==> src/rtl/mem_responder_if.sv <==
// Request/response bus between an initiator FSM and mem_responder.
// The initiator drives the request fields; the responder returns data and status.
interface mem_responder_if #(
  parameter int unsigned DATA_W = 8,
  parameter int unsigned ADDR_W = 2
);
  logic              valid;
  logic              rw;
  logic [ADDR_W-1:0] addr;
  logic [DATA_W-1:0] wdata;
  logic [DATA_W-1:0] rdata;
  logic              ack;
  logic              busy;

  modport master (
    output valid, rw, addr, wdata,
    input  rdata, ack, busy
  );

  modport slave (
    input  valid, rw, addr, wdata,
    output rdata, ack, busy
  );
endinterface

==> src/rtl/mem_responder.sv <==
// Small register-array memory behind a valid/ack handshake with a fixed access delay.
// Each request is captured in IDLE, serviced after ACCESS_CYCLES, acked once, then waits for valid to drop.
module mem_responder #(
  parameter int unsigned DATA_W        = 8,
  parameter int unsigned ADDR_W        = 2,
  parameter int unsigned ACCESS_CYCLES = 2
) (
  input  logic            clk,
  input  logic            rst,
  mem_responder_if.slave  bus
);

  localparam int unsigned DEPTH = 2 ** ADDR_W;
  localparam int unsigned CNT_W = 4;

  localparam logic [1:0] IDLE   = 2'd0;
  localparam logic [1:0] ACCESS = 2'd1;
  localparam logic [1:0] ACK    = 2'd2;
  localparam logic [1:0] HOLD   = 2'd3;

  logic [1:0]        state;
  logic [1:0]        state_next;
  logic [CNT_W-1:0]  cnt;
  logic [CNT_W-1:0]  cnt_next;
  logic              capture;
  logic              complete;

  logic              cap_rw;
  logic [ADDR_W-1:0] cap_addr;
  logic [DATA_W-1:0] cap_wdata;
  logic [DATA_W-1:0] mem [DEPTH];

  // Next-state logic; request fields are only looked at in IDLE.
  always_comb begin
    state_next = state;
    cnt_next   = cnt;
    capture    = 1'b0;
    complete   = 1'b0;
    case (state)
      IDLE: begin
        if (bus.valid) begin
          state_next = ACCESS;
          cnt_next   = CNT_W'(ACCESS_CYCLES - 1);
          capture    = 1'b1;
        end
      end
      ACCESS: begin
        if (cnt == '0) begin
          state_next = ACK;
          complete   = 1'b1;
        end else begin
          cnt_next = cnt - CNT_W'(1);
        end
      end
      ACK: begin
        state_next = bus.valid ? HOLD : IDLE;
      end
      HOLD: begin
        if (!bus.valid) begin
          state_next = IDLE;
        end
      end
      default: begin
        state_next = IDLE;
      end
    endcase
  end

  // State, counter and status outputs, registered from the next state.
  always_ff @(posedge clk or posedge rst) begin
    if (rst) begin
      state    <= IDLE;
      cnt      <= '0;
      bus.ack  <= 1'b0;
      bus.busy <= 1'b0;
    end else begin
      state    <= state_next;
      cnt      <= cnt_next;
      bus.ack  <= (state_next == ACK);
      bus.busy <= (state_next != IDLE);
    end
  end

  // Request capture so later bus changes cannot disturb an access in flight.
  always_ff @(posedge clk or posedge rst) begin
    if (rst) begin
      cap_rw    <= 1'b0;
      cap_addr  <= '0;
      cap_wdata <= '0;
    end else if (capture) begin
      cap_rw    <= bus.rw;
      cap_addr  <= bus.addr;
      cap_wdata <= bus.wdata;
    end
  end

  // Storage array, cleared by reset and written only as a write completes.
  always_ff @(posedge clk or posedge rst) begin
    if (rst) begin
      for (int i = 0; i < int'(DEPTH); i++) begin
        mem[i] <= '0;
      end
    end else if (complete && cap_rw) begin
      mem[cap_addr] <= cap_wdata;
    end
  end

  // Read data is loaded on the completing edge so it is valid alongside ack.
  always_ff @(posedge clk or posedge rst) begin
    if (rst) begin
      bus.rdata <= '0;
    end else if (complete && !cap_rw) begin
      bus.rdata <= mem[cap_addr];
    end
  end

endmodule

==> src/flat_wrapper.sv <==
// flat-port wrapper written by rule: the top's interface ports become plain ports
module mem_responder_flat 
#(
  parameter int unsigned DATA_W        = 8,
  parameter int unsigned ADDR_W        = 2,
  parameter int unsigned ACCESS_CYCLES = 2
)
  (clk, rst, bus_valid, bus_rw, bus_addr, bus_wdata, bus_rdata, bus_ack, bus_busy);
  mem_responder_if #(.DATA_W(DATA_W), .ADDR_W(ADDR_W)) bus_i ();
  input  logic clk;
  input  logic rst;
  input wire logic [$bits(bus_i.valid)-1:0] bus_valid;
  input wire logic [$bits(bus_i.rw)-1:0] bus_rw;
  input wire logic [$bits(bus_i.addr)-1:0] bus_addr;
  input wire logic [$bits(bus_i.wdata)-1:0] bus_wdata;
  output wire logic [$bits(bus_i.rdata)-1:0] bus_rdata;
  output wire logic [$bits(bus_i.ack)-1:0] bus_ack;
  output wire logic [$bits(bus_i.busy)-1:0] bus_busy;
  assign bus_i.valid = bus_valid;
  assign bus_i.rw = bus_rw;
  assign bus_i.addr = bus_addr;
  assign bus_i.wdata = bus_wdata;
  assign bus_rdata = bus_i.rdata;
  assign bus_ack = bus_i.ack;
  assign bus_busy = bus_i.busy;
  mem_responder #(.DATA_W(DATA_W), .ADDR_W(ADDR_W), .ACCESS_CYCLES(ACCESS_CYCLES)) u_core (.clk(clk), .rst(rst), .bus(bus_i));
endmodule
==> config.mk <==
export PLATFORM = asap7
export DESIGN_NAME = mem_responder_flat
export DESIGN_NICKNAME = d
export VERILOG_FILES = /design/src/rtl/mem_responder_if.sv /design/src/rtl/mem_responder.sv /design/src/flat_wrapper.sv
export SDC_FILE = /design/constraint.sdc
export NUM_CORES = 1
export LEC_CHECK = 0
export ABC_CLOCK_PERIOD_IN_PS = 509
export BUFFER_PORTS_ARGS = -buffer_cell BUFx2_ASAP7_75t_R
export CORE_UTILIZATION = 49
export CORNER = WC
export CTS_CLUSTER_DIAMETER = 25
export DETAILED_ROUTE_END_ITERATION = 16
export PLACE_DENSITY = 0.69
export RECOVER_POWER = 25
export SLEW_MARGIN = 30
export SYNTH_ARGS = -nofsm -noshare
export SYNTH_HDL_FRONTEND = slang
export SYNTH_SLANG_ARGS = --single-unit
export TNS_END_PERCENT = 100
==> constraint.sdc <==
# times in ps, capacitances in fF
create_clock -name clk -period 509 [get_ports clk]
set_clock_uncertainty 15 [all_clocks]
set_input_delay 76.35 -clock clk [delete_from_list [all_inputs] [get_ports clk]]
set_output_delay 76.35 -clock clk [all_outputs]
set_load 3 [all_outputs]
==> results of run 1 <==
-- layout make-up --
cell class / instances / area (um^2)
clock inverter: 1 / 0.0729
timing repair buffer: 46 / 3.41
tap: 66 / 1.92
tie: 59 / 2.58
sequential: 59 / 22.4
inverter: 36 / 1.57
clock buffer: 15 / 1.40
multi-input combinational: 165 / 16.4
fill: 458 / 32.0
-- cells in the mapped netlist --
cell,instances
AND3x1,26
INVx1,36
OR5x1,1
AND2x2,4
TIEHIx1,1
OR3x1,11
BUFx3,4
NAND2x1,35
OA211x2,16
DFFASRHQNx1,59
NOR2x1,3
AND4x1,11
AO21x1,3
OA21x2,21
BUFx6f,2
BUFx2,10
AOI21x1,32
NAND3x1,1
AO32x1,1
-- sequential cells by signal (all words and copies together) (netlist names) --
register,cells
u_core.cap_wdata,8
u_core.state,2
u_core.mem,32
u_core.bus.rdata,8
u_core.cap_rw,1
u_core.cnt,4
u_core.bus.ack,1
u_core.cap_addr,2
u_core.bus.busy,1
-- cell families after synthesis --
kind of cell    synth area share [%]
simple gates                    19.9
compound gates                  19.4
flops                           53.5
buf+inv                         7.05
other cells                    0.105
-- worst reg2reg max path, delay by kind of cell, from the launching register on --
| family | cells | stage delay [ps] |
|---|---|---|
| flip-flops | 1 | 111 |
| buffers and inverters | 1 | 82 |
| AND/OR/NAND/NOR | 3 | 219 |
| AO/OA/AOI/OAI | 1 | 16 |
-- cells in the final DEF (no fill, tap or decap), drive strengths merged, types with 16 or more instances in the layout --
cell type  synthesis  routed
BUF               16      61
DFFASRHQN         59      59
TIEHI              1      59
INV               36      37
NAND2             35      35
AOI21             32      32
AND3              26      26
OA21              21      21
OA211             16      16
-- per-layer routing --
metal	global-route usage [%]	up-vias	wire (um)
M4	2.39	18	80
M6	0	0	0
M2	19.2	1639	301
M1	-	1074	-
M7	0	-	0
M5	2.61	0	19
M3	14.7	173	354
-- stage by stage --
stage               cell area (um^2)  util (%)  hold WS, ps  power, uW
floorplan                       44.3         -         65.9        412
global placement                47.4      57.9         68.6        440
detailed placement              47.4      57.9         69.4        443
CTS                             49.7      60.8         3.73        513
global route                    49.8      60.8         12.4        532
finish                          49.8      60.8         21.5        513
-- worst paths after layout --
kind	from	end	slack [ps]	depth (start not counted)
worst min register to register	u_core.mem[2]	u_core.mem[2]	68	1
worst min-delay path	bus_valid	u_core.bus.busy	21	3
min in group asynchronous	rst	u_core.mem[31]	129	3
worst max-delay path	u_core.cnt[1]	u_core.mem[29]	59	5
max in group asynchronous	rst	u_core.mem[13]	111	4
worst max register to register	u_core.cnt[1]	u_core.mem[29]	59	5
-- where the power goes --
part,switching (uW),total (uW),internal [uW]
logic,110,209,98.2
registers,47.0,233,186
clock network,37.0,71.3,34.3
==> results.md, run 1 <==
- Status: complete, but fails checks
- Failing checks: slew limit
- RSZ-0062 raised after global routing: no
- CP cell instances: AND4x1 > AND4x1 > BUFx2 > AND4x1 > AOI21x1
- Vias: 2904
- Worst path bufs/invs: 1
- Final worst slack: 58.8 ps
- Pwr dens: 10300 nW/um^2
- Final #Nets: 390
- Worst setup path category: flop to flop
- Largest net degree at the start of global routing: 39
- Die Width: 11.2 um
- Post-CTS Resized: 0
- Share of cells above drive strength 1: 27.0%
- Clock Tree Root: BUFx2
- Distinct cell type count after synthesis: 19
- Register area share after synthesis: 53.5%
- Die area: 126 um^2
- Synth Register Bits: 59
- GPL Wtd Cong: 0.537
- Crit. End Element: flop
- Non-Filler Instances: 447
- Antenna viol nets, final: 0
- Slew headroom: -57.4%
- YS warnings: 1
- Worst min path class: input pin to flop
- Post-Syn Instances: 277
- Fin crit share: 88.4%
- Count of final setup violators: 0
- Layout area overhead: 19.1%
- Htree depth: 3
- Bufs on Longest Clock Path: 2
- Pre-CTS WS: 68.8 ps
- Pre-antenna DRT Iters: 2
- Worst-Margin Slew: 504 ps
- CP peak stage delay: 111 ps
- Top delay family on crit path: simple AND/OR/NAND/NOR gates
- Synth area leaders: DFFASRHQNx1 (54%), AOI21x1 (8.9%), NAND2x1 (7.3%), AND3x1 (5.4%), OA21x2 (5.1%)
- Cell mode on critical path: AND4x1
- Placed instance count: 418
- Later-pin clock latency in the skew report: 93 ps
- First-pass GRT wire length: 1250 um
- Syn avg cell area: 0.151 um^2
- Max Fclk: 2220 MHz
- Gr usage total: 7.88%
- Leading area contributor after synthesis: DFFASRHQNx1
- Die Ht: 11.2 um
- TritonCTS clock tree: built
- Data arrival time of the critical path: 521 ps
- Worst-path maximum fanout: 15
- Required time worst endpoint: 580 ps
- Worst vdd ir: 0.00232 V
- I/O Buffers: 23
- Final setup TNS: 0 ps
- Clock tree sinks: 59
- ANT cells: 0
- Max Cap Viol: 0
- Share of the synthesized area in the top cell type: 53.5%
- Setup repair bufs after CTS: 0
- Site Rows: 33
- Cts bufs inserted: 9
- LEAKAGE: 0.415 uW
- Max Transition Viols Final: 39
- Worst-path clk slew: 48 ps
- Final WL: 756 um
- Total core area: 81.8 um^2
- DR WL/cell: 1.69 um
- Crit start category: flop
- Total gr overflow: 0
- HPWL Detailed: 537 um
- Vias in the first global route: 2625
- CP max stage cell: DFFASRHQNx1
- Hold Vio Cnt, Final: 0
- Via density: 6.50
- 1st-iter DRT viols: 69
- Tmin final: 450 ps
- Mapped cell area: 41.8 um^2
- Num ports: 24
- Number of remaining DRC errors: 0
- Cts-stage hold buffer count: 12
- Starting Density: 51.1%
No activity file was read; power rests on OpenSTA's default activity.
==> run 2: changes to the inputs <==
--- a/config.mk
+++ b/config.mk
@@ -12,7 +12,7 @@
 export CTS_CLUSTER_DIAMETER = 25
 export DETAILED_ROUTE_END_ITERATION = 16
 export PLACE_DENSITY = 0.69
-export RECOVER_POWER = 25
+export RECOVER_POWER = 50
 export SLEW_MARGIN = 30
 export SYNTH_ARGS = -nofsm -noshare
 export SYNTH_HDL_FRONTEND = slang
==> constraint.sdc (replaced) <==
# times in ps, capacitances in fF
create_clock -name clk -period 509 [get_ports clk]
set_clock_uncertainty 15 [all_clocks]
set_input_delay 76.35 -clock clk [delete_from_list [all_inputs] [get_ports clk]]
set_output_delay 76.35 -clock clk [all_outputs]
set_load 0.5 [all_outputs]
==> run 2 against run 1 <==
Net effect:
- the flow still finishes with violations (slew limit)
- largest cell class unchanged
- design area hardly changed
- worst hold slack better by 1.0 ps
- critical endpoint is now u_core.mem[28]
- final cell count unchanged
==> results.md, run 2 (synthesis results as in run 1) <==
- CP cell instances: AND4x1 > AND4x1 > BUFx2 > AND4x1 > AOI21x1
- Worst-path maximum fanout: 15
- 1st-iter DRT viols: 90
- Worst-path clk slew: 47 ps
- Setup repair bufs after CTS: 0
- Later-pin clock latency in the skew report: 92 ps
- Clock share of power: 14.1%
- Hold Vio Cnt, Final: 0
- Switching share of power: 36.7%
- TritonCTS clock tree: built
- Count of final setup violators: 0
- Pre-antenna DRT Iters: 3
- Max Transition Viols Final: 39
- Crit start category: flop
- Total core area: 81.8 um^2
- Via density: 6.51
- Die Width: 11.2 um
- Die Ht: 11.2 um
- Net switching power: 185 uW
- Cell mode on critical path: AND4x1
- Worst vdd ir: 0.00230 V
- Final #Nets: 390
- Max Cap Viol: 0
- Vias: 2911
- Starting Density: 51.1%
- Clock tree sinks: 59
- Cts bufs inserted: 9
- Logic pwr share: 39.5%
- Crit. End Element: flop
- Worst-Margin Slew: 499 ps
- Reg power frac: 46.3%
- Gr usage total: 7.88%
- HPWL Detailed: 537 um
- Internal power: 318 uW
- I/O Buffers: 23
- Reg with most FFs: u_core.mem
- RSZ-0062 raised after global routing: no
- Bufs on Longest Clock Path: 2
- Layout area overhead: 19.0%
- Antenna viol nets, final: 0
- CP peak stage delay: 111 ps
- Die area: 126 um^2
- Crit path from: u_core.cnt[1]
- PnR Total Power: 503 uW
- Worst min path class: input pin to flop
- Most frequent cells in the layout: DFFASRHQNx1 (59), TIEHIx1 (59), BUFx2 (57)
- Fin crit share: 88.7%
- DR WL/cell: 1.68 um
- Top delay family on crit path: simple AND/OR/NAND/NOR gates
- Htree depth: 3
- Largest register FFs: 32
- Pwr dens: 10100 nW/um^2
- Max Fclk: 2210 MHz
- Number of remaining DRC errors: 0
- Final setup TNS: 0 ps
- Footprint of the multi-input gates: 16.4 um^2
- ANT cells: 0
- Fill cells: 460
- Clock Tree Root: BUFx2
- Slew headroom: -56.1%
- Total gr overflow: 0
- Largest regs: u_core.mem (32), u_core.bus.rdata (8), u_core.cap_wdata (8)
- Final WL: 752 um
- Largest net degree at the start of global routing: 39
- Failing checks: slew limit
- Status: complete, but fails checks
- Data arrival time of the critical path: 523 ps
- Seq. cell area: 22.4 um^2
- GPL Wtd Cong: 0.537
- Required time worst endpoint: 580 ps
- CP max stage cell: DFFASRHQNx1
- Share of cells above drive strength 1: 27.0%
- Worst path bufs/invs: 1
- Worst setup path category: flop to flop
- Tmin final: 452 ps
- LEAKAGE: 0.414 uW
- Hold Crit Start: bus_wdata[3]
- Reg-to-Reg Start: u_core.cnt[1]
- Num ports: 24
- Site Rows: 33
- Vias in the first global route: 2625
- First-pass GRT wire length: 1250 um
-- run 2: cell types whose count changed in the layout (fill, tap and decap cells not counted) --
cell / delta
BUFx2: +1
BUFx5: -1
-- run 2: final cells by class --
cell class	instances	share of cell area (%)
clock buffers	15	2.82
clock inverters	1	0.147
inverters	36	3.17
multi-input cells	165	33.0
flip-flops and latches	59	45.0
well taps	66	3.87
tie cells	59	5.19
repair buffers	46	6.77
-- run 2: per-layer routing --
layer / wire length, um / vias to the layer above / part of all wire [%] / global-route usage, %
M7: 0 / - / 0 / 0
M6: 0 / 0 / 0 / 0
M5: 20 / 0 / 2.7 / 2.61
M4: 71 / 17 / 9.4 / 2.39
M3: 356 / 169 / 47 / 14.7
M2: 305 / 1651 / 41 / 19.2
M1: - / 1074 / - / -
-- run 2: path summary, 6_finish.rpt --
kind,endpoint,slack [ps],cells after the start
max in group asynchronous,u_core.mem[13],101,4
hold reg to reg,u_core.mem[2],68,1
setup reg to reg,u_core.mem[28],57,5
min in group asynchronous,u_core.mem[31],128,3
setup / recovery,u_core.mem[28],57,5
hold / removal,u_core.cap_wdata[3],22,3
-- run 2: what timing repair did --
| item | CTS | global route |
|---|---|---|
| resized for setup | 0 | 0 |
| endpoints found under the hold margin | 13 | 1 |
| hold buffers | 12 | 1 |
-- run 2: power groups by stage --
| stage | logic (uW) | registers, uW | clock network, uW |
|---|---|---|---|
| 6_report | 199 | 233 | 71.2 |
| 5_1_grt | 211 | 237 | 75.6 |
| 4_1_cts | 199 | 233 | 71.5 |
| 3_5_place_dp | 198 | 236 | 0 |
| 3_3_place_gp | 195 | 236 | 0 |
| 2_1_floorplan | 176 | 227 | 0 |
-- run 2: worst register-to-register path, stage delays in order, from the launching register on --
cell and delay, ps:
DFFASRHQNx1 111, AND4x1 65, AND4x1 94, BUFx2 82
AND4x1 63, AOI21x1 16
-- run 2: through the flow --
step | worst slack [ps] | utilization, % | instances | hold WS [ps] | instance area (um^2)
5_1_grt | 46.4 | 60.8 | 447 | 12.4 | 49.7
4_1_cts | 61.1 | 60.8 | 446 | 3.73 | 49.7
6_report | 57.4 | 60.8 | 447 | 22.5 | 49.7
3_5_place_dp | 68.8 | 57.9 | 418 | 69.4 | 47.4
3_3_place_gp | 76.0 | 57.9 | 418 | 68.6 | 47.4
2_1_floorplan | 126 | - | 335 | 65.9 | 44.3
==> run 3: changes to the inputs <==
--- a/config.mk
+++ b/config.mk
@@ -5,12 +5,14 @@
 export SDC_FILE = /design/constraint.sdc
 export NUM_CORES = 1
 export LEC_CHECK = 0
+export ABC_AREA = 1
 export ABC_CLOCK_PERIOD_IN_PS = 509
 export BUFFER_PORTS_ARGS = -buffer_cell BUFx2_ASAP7_75t_R
 export CORE_UTILIZATION = 49
 export CORNER = WC
 export CTS_CLUSTER_DIAMETER = 25
 export DETAILED_ROUTE_END_ITERATION = 16
+export GPL_TIMING_DRIVEN = 0
 export PLACE_DENSITY = 0.69
 export RECOVER_POWER = 50
 export SLEW_MARGIN = 30
==> run 3 against run 2 <==
Net effect:
- the flow now finishes without violations
- utilization is 1.3 points lower
- routed wire length down 8.4%
- maximum frequency rose by 4.8%
- combinational power up 29%
==> results.md, run 3 <==
- Hold Crit Depth: 3
- Pwr dens: 9190 nW/um^2
- Pre-CTS WS: 83.6 ps
- Clock share of power: 11.9%
- Net switching power: 223 uW
- Hold Vio Cnt, Final: 0
- Starting Density: 50.2%
- Largest regs: u_core.mem (32), u_core.bus.rdata (8), u_core.cap_wdata (8)
- Logic pwr share: 51.6%
- Seq. cell area: 22.4 um^2
- Synth async-reset ratio: 100%
- Wire length on M3: 330 um
- Num ports: 24
- Reg power frac: 36.5%
- Final worst slack: 78.0 ps
- Layout area overhead: 18.4%
- HPWL Detailed: 532 um
- Setup repair bufs after CTS: 0
- Final WL: 689 um
- Primary FF master, synth: DFFASRHQNx1
- Crit path from: u_core.cap_rw
- Final setup TNS: 0 ps
- Die Width: 11.6 um
- Worst-path maximum fanout: 10
- DR WL/cell: 1.44 um
- Tmin final: 431 ps
- LEAKAGE: 0.485 uW
- WL M4: 52 um
- Footprint of the multi-input gates: 18.2 um^2
- I/O Buffers: 23
- Worst-Margin Slew: 181 ps
- Count of final setup violators: 0
- Clock tree sinks: 59
- Vias: 2754
- Site Rows: 35
- Largest register FFs: 32
- Via density: 5.77
- Max Cap Viol: 0
- Required time worst endpoint: 551 ps
- Die Ht: 11.6 um
- Slew headroom: 43.4%
- Post-CTS Resized: 0
- Most used standard cell by instance count after synthesis: OAI21x1
- Internal power: 272 uW
- Worst min path class: input pin to flop
- Vias in the first global route: 2594
- Crit. End Element: flop
- Htree depth: 3
- Worst setup path category: flop to flop
- First-pass GRT wire length: 1210 um
- Number of remaining DRC errors: 0
- 1st-iter DRT viols: 8
- Most common cell after layout, fill and taps aside: OAI21x1
- Die area: 136 um^2
- Antenna viol nets, final: 0
- Fin crit share: 84.7%
- Top cell types by occurrence after synthesis: OAI21x1 (84), DFFASRHQNx1 (59), INVx1 (53)
- Syn avg cell area: 0.153 um^2
- Max Fclk: 2320 MHz
- Leading area contributor after synthesis: DFFASRHQNx1
- Reg-to-Reg Start: u_core.cap_rw
- Pre-antenna DRT Iters: 2
- Final #Nets: 420
- DRT M2 WL: 290 um
- Gr usage total: 6.91%
- Data arrival time of the critical path: 473 ps
- Synth area leaders: DFFASRHQNx1 (49%), OAI21x1 (21%), OAI22x1 (5.4%), INVx1 (5.1%), NOR2x1 (4.4%)
- Cts bufs inserted: 9
- Mapped cell area: 45.6 um^2
- Largest net degree at the start of global routing: 27
- Reg with most FFs: u_core.mem
- Total gr overflow: 0
- PnR Total Power: 496 uW
- Most frequent cells in the layout: OAI21x1 (84), BUFx2 (60), DFFASRHQNx1 (59), TIEHIx1 (59), INVx1 (53)
- Worst reg-to-reg setup slack: 78 ps
- Total core area: 90.8 um^2
- RSZ-0062 raised after global routing: no
- Worst-path clk slew: 41 ps
- RR Endpoint: u_core.mem[19]
- Post-Syn Instances: 298
- Share of cells above drive strength 1: 22.1%
- Synth Register Bits: 59
- Register area share after synthesis: 49.0%
- Reg2Reg Depth: 5
- Later-pin clock latency in the skew report: 90 ps
- Worst hold margin: 21.3 ps
- Worst vdd ir: 0.00292 V
- Crit start category: flop
- Switching share of power: 45.0%
- YS warnings: 1
- Share of the synthesized area in the top cell type: 49.0%
- ANT cells: 0
- Distinct cell type count after synthesis: 23
- Bufs on Longest Clock Path: 2
- Fill cells: 476
- Status: finished clean
- Worst Setup EP: u_core.mem[19]
- GPL Wtd Cong: 0.565
- Max Used Layer: M5
- Clock Tree Root: BUFx2
- Max Transition Viols Final: 0
- TritonCTS clock tree: built
-- run 3: repair_timing --
action / 4_1_cts / 5_1_grt
hold buffers: 13 / 1
setup endpoints to repair: 0 / 0
hold endpoints to repair: 22 / 7
-- run 3: cells by family after synthesis --
logic type / count (synthesis) / synth area share [%]
compound gates: 115 / 29.7
buf+inv: 78 / 10.6
flops: 59 / 49.0
other cells: 1 / 0.0959
simple gates: 45 / 10.6
-- run 3: through the flow --
step	area [um^2]	std cells	util [%]
after global placement	51.9	449	57.1
after floorplan	48.1	356	-
after detailed placement	52.5	451	57.8
final	54.0	477	59.4
after global routing	54.0	477	59.4
after CTS	54.5	476	60.0
-- run 3: worst min-delay path by stage --
stage / startpoint / endpoint / slack (ps)
after floorplan: u_core.cnt[3] / u_core.cnt[3] / 67
after global placement: u_core.cnt[3] / u_core.cnt[3] / 69
after detailed placement: u_core.cnt[3] / u_core.cnt[3] / 71
after CTS: rst / u_core.bus.rdata[6] / 1
after global routing: bus_addr[1] / u_core.cap_addr[1] / 14
final: bus_addr[1] / u_core.cap_addr[1] / 21
-- run 3: critical path, cell delays in order (launching register included) --
cell,delay [ps]
DFFASRHQNx1,137
INVx2,67
NAND3x1,82
BUFx6f,56
OAI21x1,21
OAI21x1,14
-- run 3: layer usage --
| layer | vias up | global-route usage, % |
|---|---|---|
| M1 | 1105 | - |
| M2 | 1540 | 16.6 |
| M3 | 94 | 13.0 |
| M4 | 15 | 2.10 |
| M5 | 0 | 2.36 |
| M6 | 0 | 0 |
| M7 | - | 0 |
-- run 3: layout make-up --
type / count / area share, %
multi-input cells: 160 / 33.8
clock buffers: 12 / 2.00
plain buffers: 21 / 3.97
inverters: 57 / 5.00
repair buffers: 39 / 5.27
well taps: 70 / 3.78
flip-flops and latches: 59 / 41.4
tie cells: 59 / 4.78
-- run 3: power by group through the flow --
stage / combinational (uW) / sequential (uW) / clock (uW)
floorplan: 227 / 182 / 0
global placement: 256 / 185 / 0
detailed placement: 259 / 185 / 0
CTS: 261 / 182 / 60.1
global route: 273 / 184 / 63.8
finish: 256 / 181 / 58.9
